===== src/rtl/ifetch_ctrl.sv =====
// Instruction fetch controller: owns the PC, reads big-endian 16-bit instructions from a
// byte-wide sync memory and shares the port with an idle-time loader. Option: IFETCH_FAULT_EN.
module ifetch_ctrl #(
  parameter int unsigned ADDR_W   = 7,
  parameter logic [15:0] RESET_PC = 16'h0000
) (
  input  logic              clock,
  input  logic              reset,
  input  logic              start,
  input  logic              halt,
  input  logic              branch_taken,
  input  logic [15:0]       branch_target,
  input  logic              instr_ready,
  output logic              instr_valid,
  output logic [15:0]       instruction,
  output logic [15:0]       instr_pc,
  output logic [15:0]       pc,
  output logic              running,
  output logic [ADDR_W-1:0] mem_addr,
  input  logic [7:0]        mem_rd_data,
  output logic [7:0]        mem_wr_data,
  output logic              mem_wr_en,
  input  logic              load_en,
  input  logic [ADDR_W-1:0] load_addr,
  input  logic [7:0]        load_data,
  output logic              load_gnt,
  output logic              fault
);

  typedef enum logic [2:0] {StIdle, StRdHi, StRdLo, StCap, StValid} state_e;

  state_e      state_q;
  logic [15:0] pc_q;
  logic [7:0]  hi_q;
  logic [15:0] instr_q;
  logic [15:0] instr_pc_q;
  logic        valid_q;
  logic        fault_q;

  logic [ADDR_W-1:0] pc_lo;
  logic [15:0]       fetch_pc;
  logic              bad_fetch;
  logic              handshake;

  assign pc_lo     = pc_q[ADDR_W-1:0];
  assign handshake = (state_q == StValid) && valid_q && instr_ready;

  // PC that the next RD_HI entry would fetch from: Start reuses PC, branch wins over handshake.
  always_comb begin
    fetch_pc = pc_q;
    if (state_q != StIdle) begin
      fetch_pc = branch_taken ? branch_target : pc_q + 16'd2;
    end
  end

`ifdef IFETCH_FAULT_EN
  assign bad_fetch = fetch_pc[0] || (fetch_pc >= 16'(2 ** ADDR_W));
`else
  assign bad_fetch = 1'b0;
`endif

  assign load_gnt    = (state_q == StIdle) && load_en && reset;
  assign mem_wr_en   = load_gnt;
  assign mem_wr_data = load_data;

  always_comb begin
    mem_addr = '0;
    unique case (state_q)
      StIdle:  if (load_gnt) mem_addr = load_addr;
      StRdHi:  mem_addr = pc_lo;
      StRdLo:  mem_addr = pc_lo + ADDR_W'(1);
      default: mem_addr = '0;
    endcase
  end

  always_ff @(posedge clock) begin
    if (!reset) begin
      state_q    <= StIdle;
      pc_q       <= RESET_PC;
      hi_q       <= 8'h00;
      instr_q    <= 16'h0000;
      instr_pc_q <= 16'h0000;
      valid_q    <= 1'b0;
      fault_q    <= 1'b0;
    end else begin
      unique case (state_q)
        StIdle: begin
          if (start && !load_en) begin
            pc_q    <= fetch_pc;
            fault_q <= bad_fetch;
            state_q <= bad_fetch ? StIdle : StRdHi;
          end
        end
        default: begin
          if (load_en || halt) begin
            // PC is left pointing at the instruction that was not accepted.
            state_q <= StIdle;
            valid_q <= 1'b0;
          end else if (branch_taken || handshake) begin
            pc_q    <= fetch_pc;
            valid_q <= 1'b0;
            if (bad_fetch) fault_q <= 1'b1;
            state_q <= bad_fetch ? StIdle : StRdHi;
          end else begin
            case (state_q)
              StRdHi: state_q <= StRdLo;
              StRdLo: begin
                hi_q    <= mem_rd_data;
                state_q <= StCap;
              end
              StCap: begin
                instr_q    <= {hi_q, mem_rd_data};
                instr_pc_q <= pc_q;
                valid_q    <= 1'b1;
                state_q    <= StValid;
              end
              default: state_q <= state_q;
            endcase
          end
        end
      endcase
    end
  end

  assign instr_valid = valid_q;
  assign instruction = instr_q;
  assign instr_pc    = instr_pc_q;
  assign pc          = pc_q;
  assign running     = (state_q != StIdle);
  assign fault       = fault_q;

endmodule

===== config.mk =====
export PLATFORM = ihp-sg13g2
export DESIGN_NAME = ifetch_ctrl
export DESIGN_NICKNAME = d
export VERILOG_FILES = /design/src/rtl/ifetch_ctrl.sv
export SDC_FILE = /design/constraint.sdc
export NUM_CORES = 1
export LEC_CHECK = 0
export BUFFER_PORTS_ARGS = -buffer_cell sg13g2_buf_2
export CAP_MARGIN = 10
export CELL_PAD_IN_SITES_DETAIL_PLACEMENT = 0
export CELL_PAD_IN_SITES_GLOBAL_PLACEMENT = 2
export CORE_ASPECT_RATIO = 1.4
export CORE_MARGIN = 18
export CORE_UTILIZATION = 36
export CTS_CLUSTER_DIAMETER = 100
export DETAILED_ROUTE_END_ITERATION = 8
export GPL_ROUTABILITY_DRIVEN = 0
export PLACE_DENSITY_LB_ADDON = 0.2
export SYNTH_ARGS = -nofsm -noshare
export SYNTH_HDL_FRONTEND = slang
export SYNTH_SLANG_ARGS = --single-unit

===== constraint.sdc =====
create_clock -name clock -period 1.9 [get_ports clock]
set_input_delay 0.095 -clock clock [delete_from_list [all_inputs] [get_ports clock]]
set_output_delay 0.095 -clock clock [all_outputs]
set_load 0.1 [all_outputs]

==> flow_summary.yaml, run 1 <==
outcome:
  outcome: "finished with violations"
  violations: "fanout limit"
floorplan:
  die_w_um: 146
  core-area_um2: 16500
  taps: 0
  io_pins: 114
  rows: 40
  initial_core_util: 0.367
  die-area_um2: 27600
  die_y_um: 189
clock_network:
  cts_tree: "done"
  cts.htree.levels: 4
  root_buffer: "buf_8"
  clock_path_buffers: 2
  numCtsBuffers: 17
  clk_latency_ns: 0.30
  clk_pin_slew_ns: 0.03
  clock_sinks: 60
detailed_routing:
  drtIter0Drc: 157
  via_per_inst: 5.32
  wl_per_cell_um: 25.1
  route.detailed.drc: 0
  postRouteAntennaNets: 0
  firstDrtPassIters: 4
  vias: 2848
  routed_wl_um: 13400
synthesis:
  yosys.area.top_type: "dfrbpq_1"
  synth_top_area_frac: 0.486
  yosysWarningCount: 1
  ys_seq_area_frac: 0.486
  synth_most_common_cell: "dfrbpq_1"
  netlist_instances: 357
  synth_seq_cells: 60
  syn_area_um2: 6050
  synth.avg_cell_area_um2: 16.9
  ys_types: 34
  synth_ff_type: "dfrbpq_1"
  synthTopCellsByCount: "dfrbpq_1 (60), and2_1 (43), mux2_1 (37)"
  ys_top_cells_by_area: "dfrbpq_1 (49%), mux2_1 (11%), and2_1 (6.4%)"
power:
  vdd_ir_drop_max_v: 0.00728
  power.leakage_nw: 572
  powerDensity_nw_per_um2: 450
global_routing:
  grtUsagemetal2: 0.177
  use_metal4: 0.000167
  antenna_found_initial: 0
  busiest_layer: "Metal2"
  grt_start_max_net_pins: 17
  grt_pass1_wl_um: 20800
  grt_usage: 0.0687
  grt-ovfl-total: 0
  grt_pass1_vias: 3046
  grt_use_metal3: 0.106
timing:
  tns_ns: 0
  fanout_violations: 1
  layout_min_cycle_time_ns: 1.65
  relSlewSlack: 0.852
  final_max_slew_viol_count: 0
  grt_setup_unrepaired: "no"
  finalHoldViolations: 0
  setup_violations: 0
  max_freq_ghz: 0.605
  post-route-period-util: 0.870
  skew_ns: 0.0124
  tightestPinTransition_ns: 0.370
min_path:
  min_path_type: "input port to flip-flop"
final_layout:
  n_antenna_cell: 0
  area_delta_synth_final_pct: 33.1
  drive_gt1_frac: 0.226
  final_nets: 579
  final_area_um2: 8050
  nFillCells: 995
place:
  dp_hpwl_um: 10600
  place_area_um2: 7250
  port_buffers: 96
critical_path:
  cp_max_fo: 8
  cp_top_family: "simple AND/OR/NAND/NOR gates"
  cp_cell_sequence: "nor2b_1 -> nand2b_1 -> a21oi_1 -> o21ai_1 -> nand2_1 -> buf_2"
  crit_path_end_kind: "primary output"
  timing.rr.end: "pc[10]"
  path_buf_inv: 1
  path_depth: 6
  critPathSlowestCell: "dfrbpq_1"
  r2r_cells: 7
  cp-endpoint: "mem_addr[6]"
  crit_type: "flip-flop to primary output"
  cp_data_arrival_time_ns: 1.56
  startpoint: "state_q[1]"
  worstReg2RegStart: "state_q[1]"
  cpPeakStageDelay_ns: 0.27
  critPathLaunchType: "flip-flop"
  cp.required_ns: 1.80
  rrSetupSlack_ns: 0.48
run:
  cap_violations: 0
==> logic make-up after synthesis <==
family / after synthesis / synth area share
other cells: 2 / 0.00240
simple gates: 146 / 0.221
mux: 38 / 0.114
xor+xnor: 2 / 0.00480
flops: 60 / 0.486
buf+inv: 43 / 0.0645
compound gates: 66 / 0.107
==> per-layer routing <==
| metal | routed length, um | share of wire | up-vias |
|---|---|---|---|
| Metal5 | 0 | 0 | - |
| Metal4 | 199 | 0.015 | 0 |
| Metal3 | 5720 | 0.43 | 30 |
| Metal2 | 7490 | 0.56 | 1252 |
| Metal1 | - | - | 1566 |
==> cell type report <==
| type | instances | area [um^2] | share of cell area |
|---|---|---|---|
| Multi-Input combinational cell | 252 | 2710 | 0.336 |
| Clock buffer | 17 | 749 | 0.0930 |
| Inverter | 10 | 54.4 | 0.00676 |
| Clock inverter | 4 | 21.8 | 0.00270 |
| Tie cell | 61 | 443 | 0.0550 |
| Sequential cell | 60 | 2940 | 0.365 |
| Timing Repair Buffer | 131 | 1140 | 0.142 |
==> sequential cells by signal, summed over array words and instances (netlist names) <==
| register | cells |
|---|---|
| pc | 16 |
| instr_valid | 1 |
| state_q | 3 |
| instruction | 16 |
| instr_pc | 16 |
| hi_q | 8 |
==> through the flow <==
step,worst slack (ns),hold WS [ns],instances,utilization,power (mW)
floorplan,0.101,0.202,416,-,1.87
global placement,0.401,0.190,512,0.440,1.89
detailed placement,0.428,0.190,512,0.440,1.89
CTS,0.111,0.00589,534,0.488,3.66
global route,0.0747,0.00892,535,0.489,3.73
finish,0.247,0.00823,535,0.489,3.62
==> worst min path at each step <==
stage | cells after the start | end | start | slack [ns]
after detailed placement | 0 | mem_wr_data[2] | load_data[2] | 0.19
final | 2 | instruction[6] | reset | 0.008
after global placement | 0 | mem_wr_data[2] | load_data[2] | 0.19
after CTS | 2 | instruction[6] | reset | 0.006
after floorplan | 2 | pc[0] | branch_target[0] | 0.20
after global routing | 2 | instruction[6] | reset | 0.009
==> worst register-to-register path: stages (launching register included) <==
cell,delay (ns)
dfrbpq_1,0.27
nor3_2,0.11
nor3_2,0.22
o21ai_1,0.18
buf_1,0.18
buf_1,0.14
or2_1,0.13
a21oi_1,0.06
==> placed cells by master, fill, tap and decap left out, drive strengths merged, types with 2 or more instances in the layout <==
cell    synthesis  final
nor2b           6      6
nand3          11     11
o21ai          26     26
nor2           30     30
mux2           38     38
nor4            4      4
or3             4      4
nand4           7      7
a21oi          23     23
inv            10     14
a22oi          11     11
dfrbpq         60     60
or2             8      8
nor3            7      7
xnor2           2      2
nand2          18     18
and3            3      3
a221oi          4      4
tiehi           1     60
a21o            2      2
and2           43     43
nand2b          3      3
buf            33    147
==> report_power, final <==
part,internal (mW),total [mW],switching [mW]
combinational,0.0468,0.162,0.115
sequential,1.72,1.72,0.00377
clock,1.26,1.74,0.476
total,3.03,3.62,0.595
==> timing repair <==
action,CTS,global route
hold buffers,1,0
endpoints found under the hold margin,1,0
gates resized for setup,0,0
setup endpoints to repair,0,2
setup buffers,0,1
Power figures use the tool's default switching activity.
==> run 2: changes to the inputs <==
PLACE_DENSITY = 0.92   (was default)
PLACE_DENSITY_LB_ADDON = default   (was 0.2)
==> run 2 against run 1 <==
  * The run still ends with fanout limit unresolved
  * Worst setup slack worse by 0.091 ns
  * Non-clock buffer count is 2 lower
  * Combinational power hardly changed
  * Cell area is 0.27% lower
  * Critical path depth is 1 lower
  * Power is 0.15% lower
  * Fmax is 5.2% lower
  * Critical path type unchanged
  * Largest cell class unchanged
==> flow_summary.yaml, run 2 (same netlist as run 1, synthesis figures left out) <==
outcome:
  outcome: "finished with violations"
  violations: "fanout limit"
detailed_routing:
  routed_wl_um: 13100
  drtIter0Drc: 144
  via_per_inst: 5.42
  vias: 2889
  route.detailed.drc: 0
  firstDrtPassIters: 4
  wl_metal3_um: 5390
  dr_wl_metal4_um: 239
  postRouteAntennaNets: 0
  wl_metal2_um: 7470
  wl_per_cell_um: 24.6
clock_network:
  clk_pin_slew_ns: 0.03
  clk_latency_ns: 0.30
  cts_setup_buffers: 0
  clock_path_buffers: 2
  cts_tree: "done"
  numCtsBuffers: 17
  clock_sinks: 60
  root_buffer: "buf_8"
  cts.htree.levels: 4
power:
  powerDensity_nw_per_um2: 450
  p_clk_frac: 0.480
  comb_power_share: 0.045
  p_sw_mw: 0.590
  power.total_mw: 3.62
  vdd_ir_drop_max_v: 0.0145
  power_frac_seq: 0.476
  p_int_mw: 3.03
  power.leakage_nw: 574
  p_sw_frac: 0.163
final_layout:
  final_nets: 577
  final_area_um2: 8030
  n_antenna_cell: 0
  drive_gt1_frac: 0.225
  layout_common_cells: "buf_2 (96), dfrbpq_1 (60), tiehi (60)"
  area_delta_synth_final_pct: 32.8
  mostFrequentLayoutCell: "buf_2"
critical_path:
  cp_cell_sequence: "nor2b_1 -> nand3_1 -> or3_2 -> nand3_1 -> buf_2"
  r2r_cells: 8
  critPathSlowestCell: "nand3_1"
  cp.required_ns: 1.80
  worstReg2RegStart: "state_q[2]"
  cpPeakStageDelay_ns: 0.31
  cp_max_fo: 8
  rrSetupSlack_ns: 0.42
  critPathLaunchType: "flip-flop"
  crit_path_end_kind: "primary output"
  critPathMostFrequentCell: "nand3_1"
  timing.rr.end: "pc[7]"
  cp_data_arrival_time_ns: 1.65
  crit_type: "flip-flop to primary output"
min_path:
  worstHoldEndpoint: "pc[0]"
  holdPathStages: 3
  worstHoldStart: "branch_target[0]"
  min_path_type: "input port to flip-flop"
timing:
  max_freq_ghz: 0.573
  tns_ns: 0
  post-route-period-util: 0.918
  grt_setup_unrepaired: "no"
  skew_ns: 0.0139
  tightestPinTransition_ns: 0.426
  setup_violations: 0
  final_max_slew_viol_count: 0
  whs_ns: 0.00638
  fanout_violations: 1
  finalHoldViolations: 0
  layout_min_cycle_time_ns: 1.74
  relSlewSlack: 0.830
floorplan:
  die-area_um2: 27600
  taps: 0
  rows: 40
  die_y_um: 189
  die_w_um: 146
  core-area_um2: 16500
  initial_core_util: 0.367
  io_pins: 114
global_routing:
  antenna_found_initial: 0
  grt_usage: 0.0677
  grt_start_max_net_pins: 17
  grt-ovfl-total: 0
  grt_pass1_vias: 3001
  grt_pass1_wl_um: 20600
place:
  port_buffers: 96
  place_area_um2: 7240
  dp_hpwl_um: 10500
run:
  cap_violations: 0
==> run 2: changes by cell type in the layout (fill, tap and decap cells not counted) <==
cell	before	now
buf_1	33	32
buf_4	1	0
==> run 2: critical path, delay by kind of cell (launching register included) <==
family | cells | cell delay (ns)
buf+inv | 1 | 0.22
flops | 1 | 0.28
simple gates | 4 | 0.86
==> run 2: through the flow <==
stage,utilization,setup WS [ns],std cells
finish,0.488,0.156,533
global route,0.488,0.00219,533
CTS,0.488,0.120,533
detailed placement,0.440,0.442,511
global placement,0.440,0.441,511
floorplan,-,0.101,416
==> run 2: power by group through the flow <==
stage / sequential, mW / clock, mW / combinational [mW]
2_1_floorplan: 1.74 / 0 / 0.130
3_3_place_gp: 1.73 / 0 / 0.161
3_5_place_dp: 1.73 / 0 / 0.160
4_1_cts: 1.72 / 1.77 / 0.161
5_1_grt: 1.72 / 1.82 / 0.177
6_report: 1.72 / 1.73 / 0.163
==> run 2: worst max-delay path by stage <==
stage          depth (start not counted)       start     endpoint
2_1_floorplan                          5       pc[1]  mem_addr[2]
3_3_place_gp                           5  state_q[1]  mem_addr[5]
3_5_place_dp                           8  state_q[2]        pc[7]
4_1_cts                                5  state_q[1]  mem_addr[5]
5_1_grt                                5  state_q[1]  mem_addr[5]
6_report                               5  state_q[1]  mem_addr[5]
==> run 2: timing repair <==
item / CTS / global route
hold endpoints to repair: 1 / 0
gates resized for setup: 0 / 0
hold buffers: 1 / 0
==> run 2: layout make-up <==
class / count / area (um^2)
Clock inverter: 4 / 21.8
Clock buffer: 17 / 749
Tie cell: 61 / 443
Timing Repair Buffer: 129 / 1120
Multi-Input combinational cell: 252 / 2710
Inverter: 10 / 54.4
Sequential cell: 60 / 2940
Fill cell: 990 / 8440
==> run 2: routing by layer <==
layer   part of all wire  global-route usage
Metal5                 0                   0
Metal2              0.57               0.181
Metal4             0.018            0.000334
Metal3              0.41              0.0997
==> run 3: changes to the inputs <==
ABC_AREA = 1   (was default)
CORE_UTILIZATION = 34   (was 36)
SKIP_CTS_REPAIR_TIMING = 1   (was default)
==> run 3 against run 2 <==
  * The run ends with hold timing, fanout limit unresolved
  * Clock-buffer cell count grew 11
  * Cell area decreased by 3.6%
  * Power rose by 12%
  * Core utilization rose by 0.53 points
  * Die area decreased by 3.3%
  * Largest cell class unchanged
  * Highest routed layer unchanged
==> flow_summary.yaml, run 3 <==
power:
  powerDensity_nw_per_um2: 522
  power.leakage_nw: 534
  vdd_ir_drop_max_v: 0.00929
critical_path:
  cp_data_arrival_time_ns: 1.56
  cp_max_fo: 6
  rrSetupSlack_ns: 0.26
  crit_type: "flip-flop to primary output"
  r2r_cells: 11
  cp.required_ns: 1.80
  startpoint: "state_q[2]"
  crit_path_end_kind: "primary output"
  worstReg2RegStart: "pc[2]"
  critPathLaunchType: "flip-flop"
  timing.rr.end: "pc[15]"
final_layout:
  layout_common_cells: "buf_2 (97), a21oi_1 (65), o21ai_1 (64)"
  drive_gt1_frac: 0.227
  final_nets: 589
  nFillCells: 974
  final_area_um2: 7740
  mostFrequentLayoutCell: "buf_2"
  n_antenna_cell: 0
  area_delta_synth_final_pct: 41.5
timing:
  final_max_slew_viol_count: 0
  finalHoldViolations: 1
  post-route-period-util: 0.869
  tightestPinTransition_ns: 0.487
  grt_setup_unrepaired: "no"
  whs_ns: -0.00109
  skew_ns: 0.00963
  finalWorstSetupSlack_ns: 0.248
  setup_violations: 0
  layout_min_cycle_time_ns: 1.65
  fanout_violations: 1
  max_freq_ghz: 0.605
  relSlewSlack: 0.806
place:
  pre_cts_ws_ns: 0.251
  port_buffers: 96
  dp_hpwl_um: 10200
  place_area_um2: 6760
detailed_routing:
  routed_wl_um: 12600
  route.detailed.drc: 0
  via_per_inst: 5.11
  firstDrtPassIters: 4
  drtIter0Drc: 136
  wl_per_cell_um: 22.7
  postRouteAntennaNets: 0
  vias: 2840
synthesis:
  yosysWarningCount: 1
  ys_seq_area_frac: 0.537
  synth_most_common_cell: "a21oi_1"
  synth_xor_area_frac: 0.0106
  ys_types: 28
  synth_seq_cells: 60
  syn_area_um2: 5470
  synth_compound_area_frac: 0.243
  ys_top_cells_by_area: "dfrbpq_1 (54%), a21oi_1 (11%), o21ai_1 (11%)"
  synthTopCellsByCount: "a21oi_1 (65), o21ai_1 (64), dfrbpq_1 (60)"
  synth_mux_area_frac: 0
  yosys.area.top_type: "dfrbpq_1"
  netlist_instances: 360
  synth_top_area_frac: 0.537
  synth_comb_area_leader: "compound AO/OA/AOI/OAI gates"
  yosys.area_share.simple: 0.111
  synth.avg_cell_area_um2: 15.2
  synth_ff_type: "dfrbpq_1"
floorplan:
  die-area_um2: 26700
  initial_core_util: 0.348
  io_pins: 114
  die_y_um: 186
  rows: 39
  core-area_um2: 15700
  taps: 0
  die_w_um: 143
clock_network:
  cts_tree: "done"
  clk_pin_slew_ns: 0.03
  numCtsBuffers: 17
  root_buffer: "buf_8"
  cts.htree.levels: 4
  clock_sinks: 60
  clock_path_buffers: 2
  clk_latency_ns: 0.29
min_path:
  worstHoldEndpoint: "instruction[7]"
  worstHoldStart: "mem_rd_data[7]"
  min_path_type: "input port to flip-flop"
  holdPathStages: 3
global_routing:
  grt-ovfl-total: 0
  grt_start_max_net_pins: 17
  antenna_found_initial: 0
  grt_usage: 0.0670
  grt_pass1_vias: 2961
  grt_pass1_wl_um: 19200
outcome:
  violations: "hold timing, fanout limit"
  outcome: "finished with violations"
run:
  cap_violations: 0
run 3: worst max path at each step:
stage,end,cells after the start
3_5_place_dp,pc[15],11
4_1_cts,mem_addr[6],8
3_3_place_gp,pc[15],11
2_1_floorplan,mem_addr[0],5
5_1_grt,pc[15],10
6_report,mem_addr[6],8
run 3: layout make-up:
| class | instances | area, um^2 | area share |
|---|---|---|---|
| Sequential cell | 60 | 2940 | 0.380 |
| Multi-Input combinational cell | 218 | 2010 | 0.260 |
| Timing Repair Buffer | 132 | 1210 | 0.156 |
| Clock buffer | 28 | 829 | 0.107 |
| Tie cell | 61 | 443 | 0.0572 |
| Inverter | 53 | 288 | 0.0373 |
| Clock inverter | 4 | 21.8 | 0.00281 |
run 3: layer usage:
layer	GRT usage	share of wire	wire [um]	vias up
Metal2	0.176	0.57	7160	1241
Metal1	-	-	-	1574
Metal3	0.0992	0.42	5290	25
Metal5	0	0	0	-
Metal4	0.00104	0.014	181	0
run 3: logic make-up (layout without fill, tap and decap cells):
| logic type | after synthesis | after routing |
|---|---|---|
| AO/OA/AOI/OAI | 141 | 141 |
| XOR/XNOR | 4 | 4 |
| buffers and inverters | 80 | 217 |
| flip-flops | 60 | 60 |
| other | 2 | 61 |
| AND/OR/NAND/NOR | 73 | 73 |
run 3: power by group:
group	switching (mW)	internal (mW)
clock	0.492	1.33
sequential	0.0196	1.76
combinational	0.336	0.105
run 3: per-stage QoR:
| stage | setup TNS (ns) | total power [mW] | util | cells |
|---|---|---|---|---|
| after floorplan | -0.819 | 2.15 | - | 419 |
| after global placement | 0 | 2.23 | 0.430 | 516 |
| after detailed placement | 0 | 2.23 | 0.430 | 516 |
| after CTS | 0 | 4.07 | 0.485 | 548 |
| after global routing | 0 | 4.18 | 0.493 | 556 |
| final | 0 | 4.04 | 0.493 | 556 |
run 3: critical path, stage by stage (launching register included):
cell,delay [ns]
dfrbpq_2,0.20
nor2_2,0.09
nand2_1,0.18
nor2_1,0.26
inv_1,0.07
o21ai_1,0.10
nand2_1,0.08
o21ai_1,0.05
buf_2,0.23
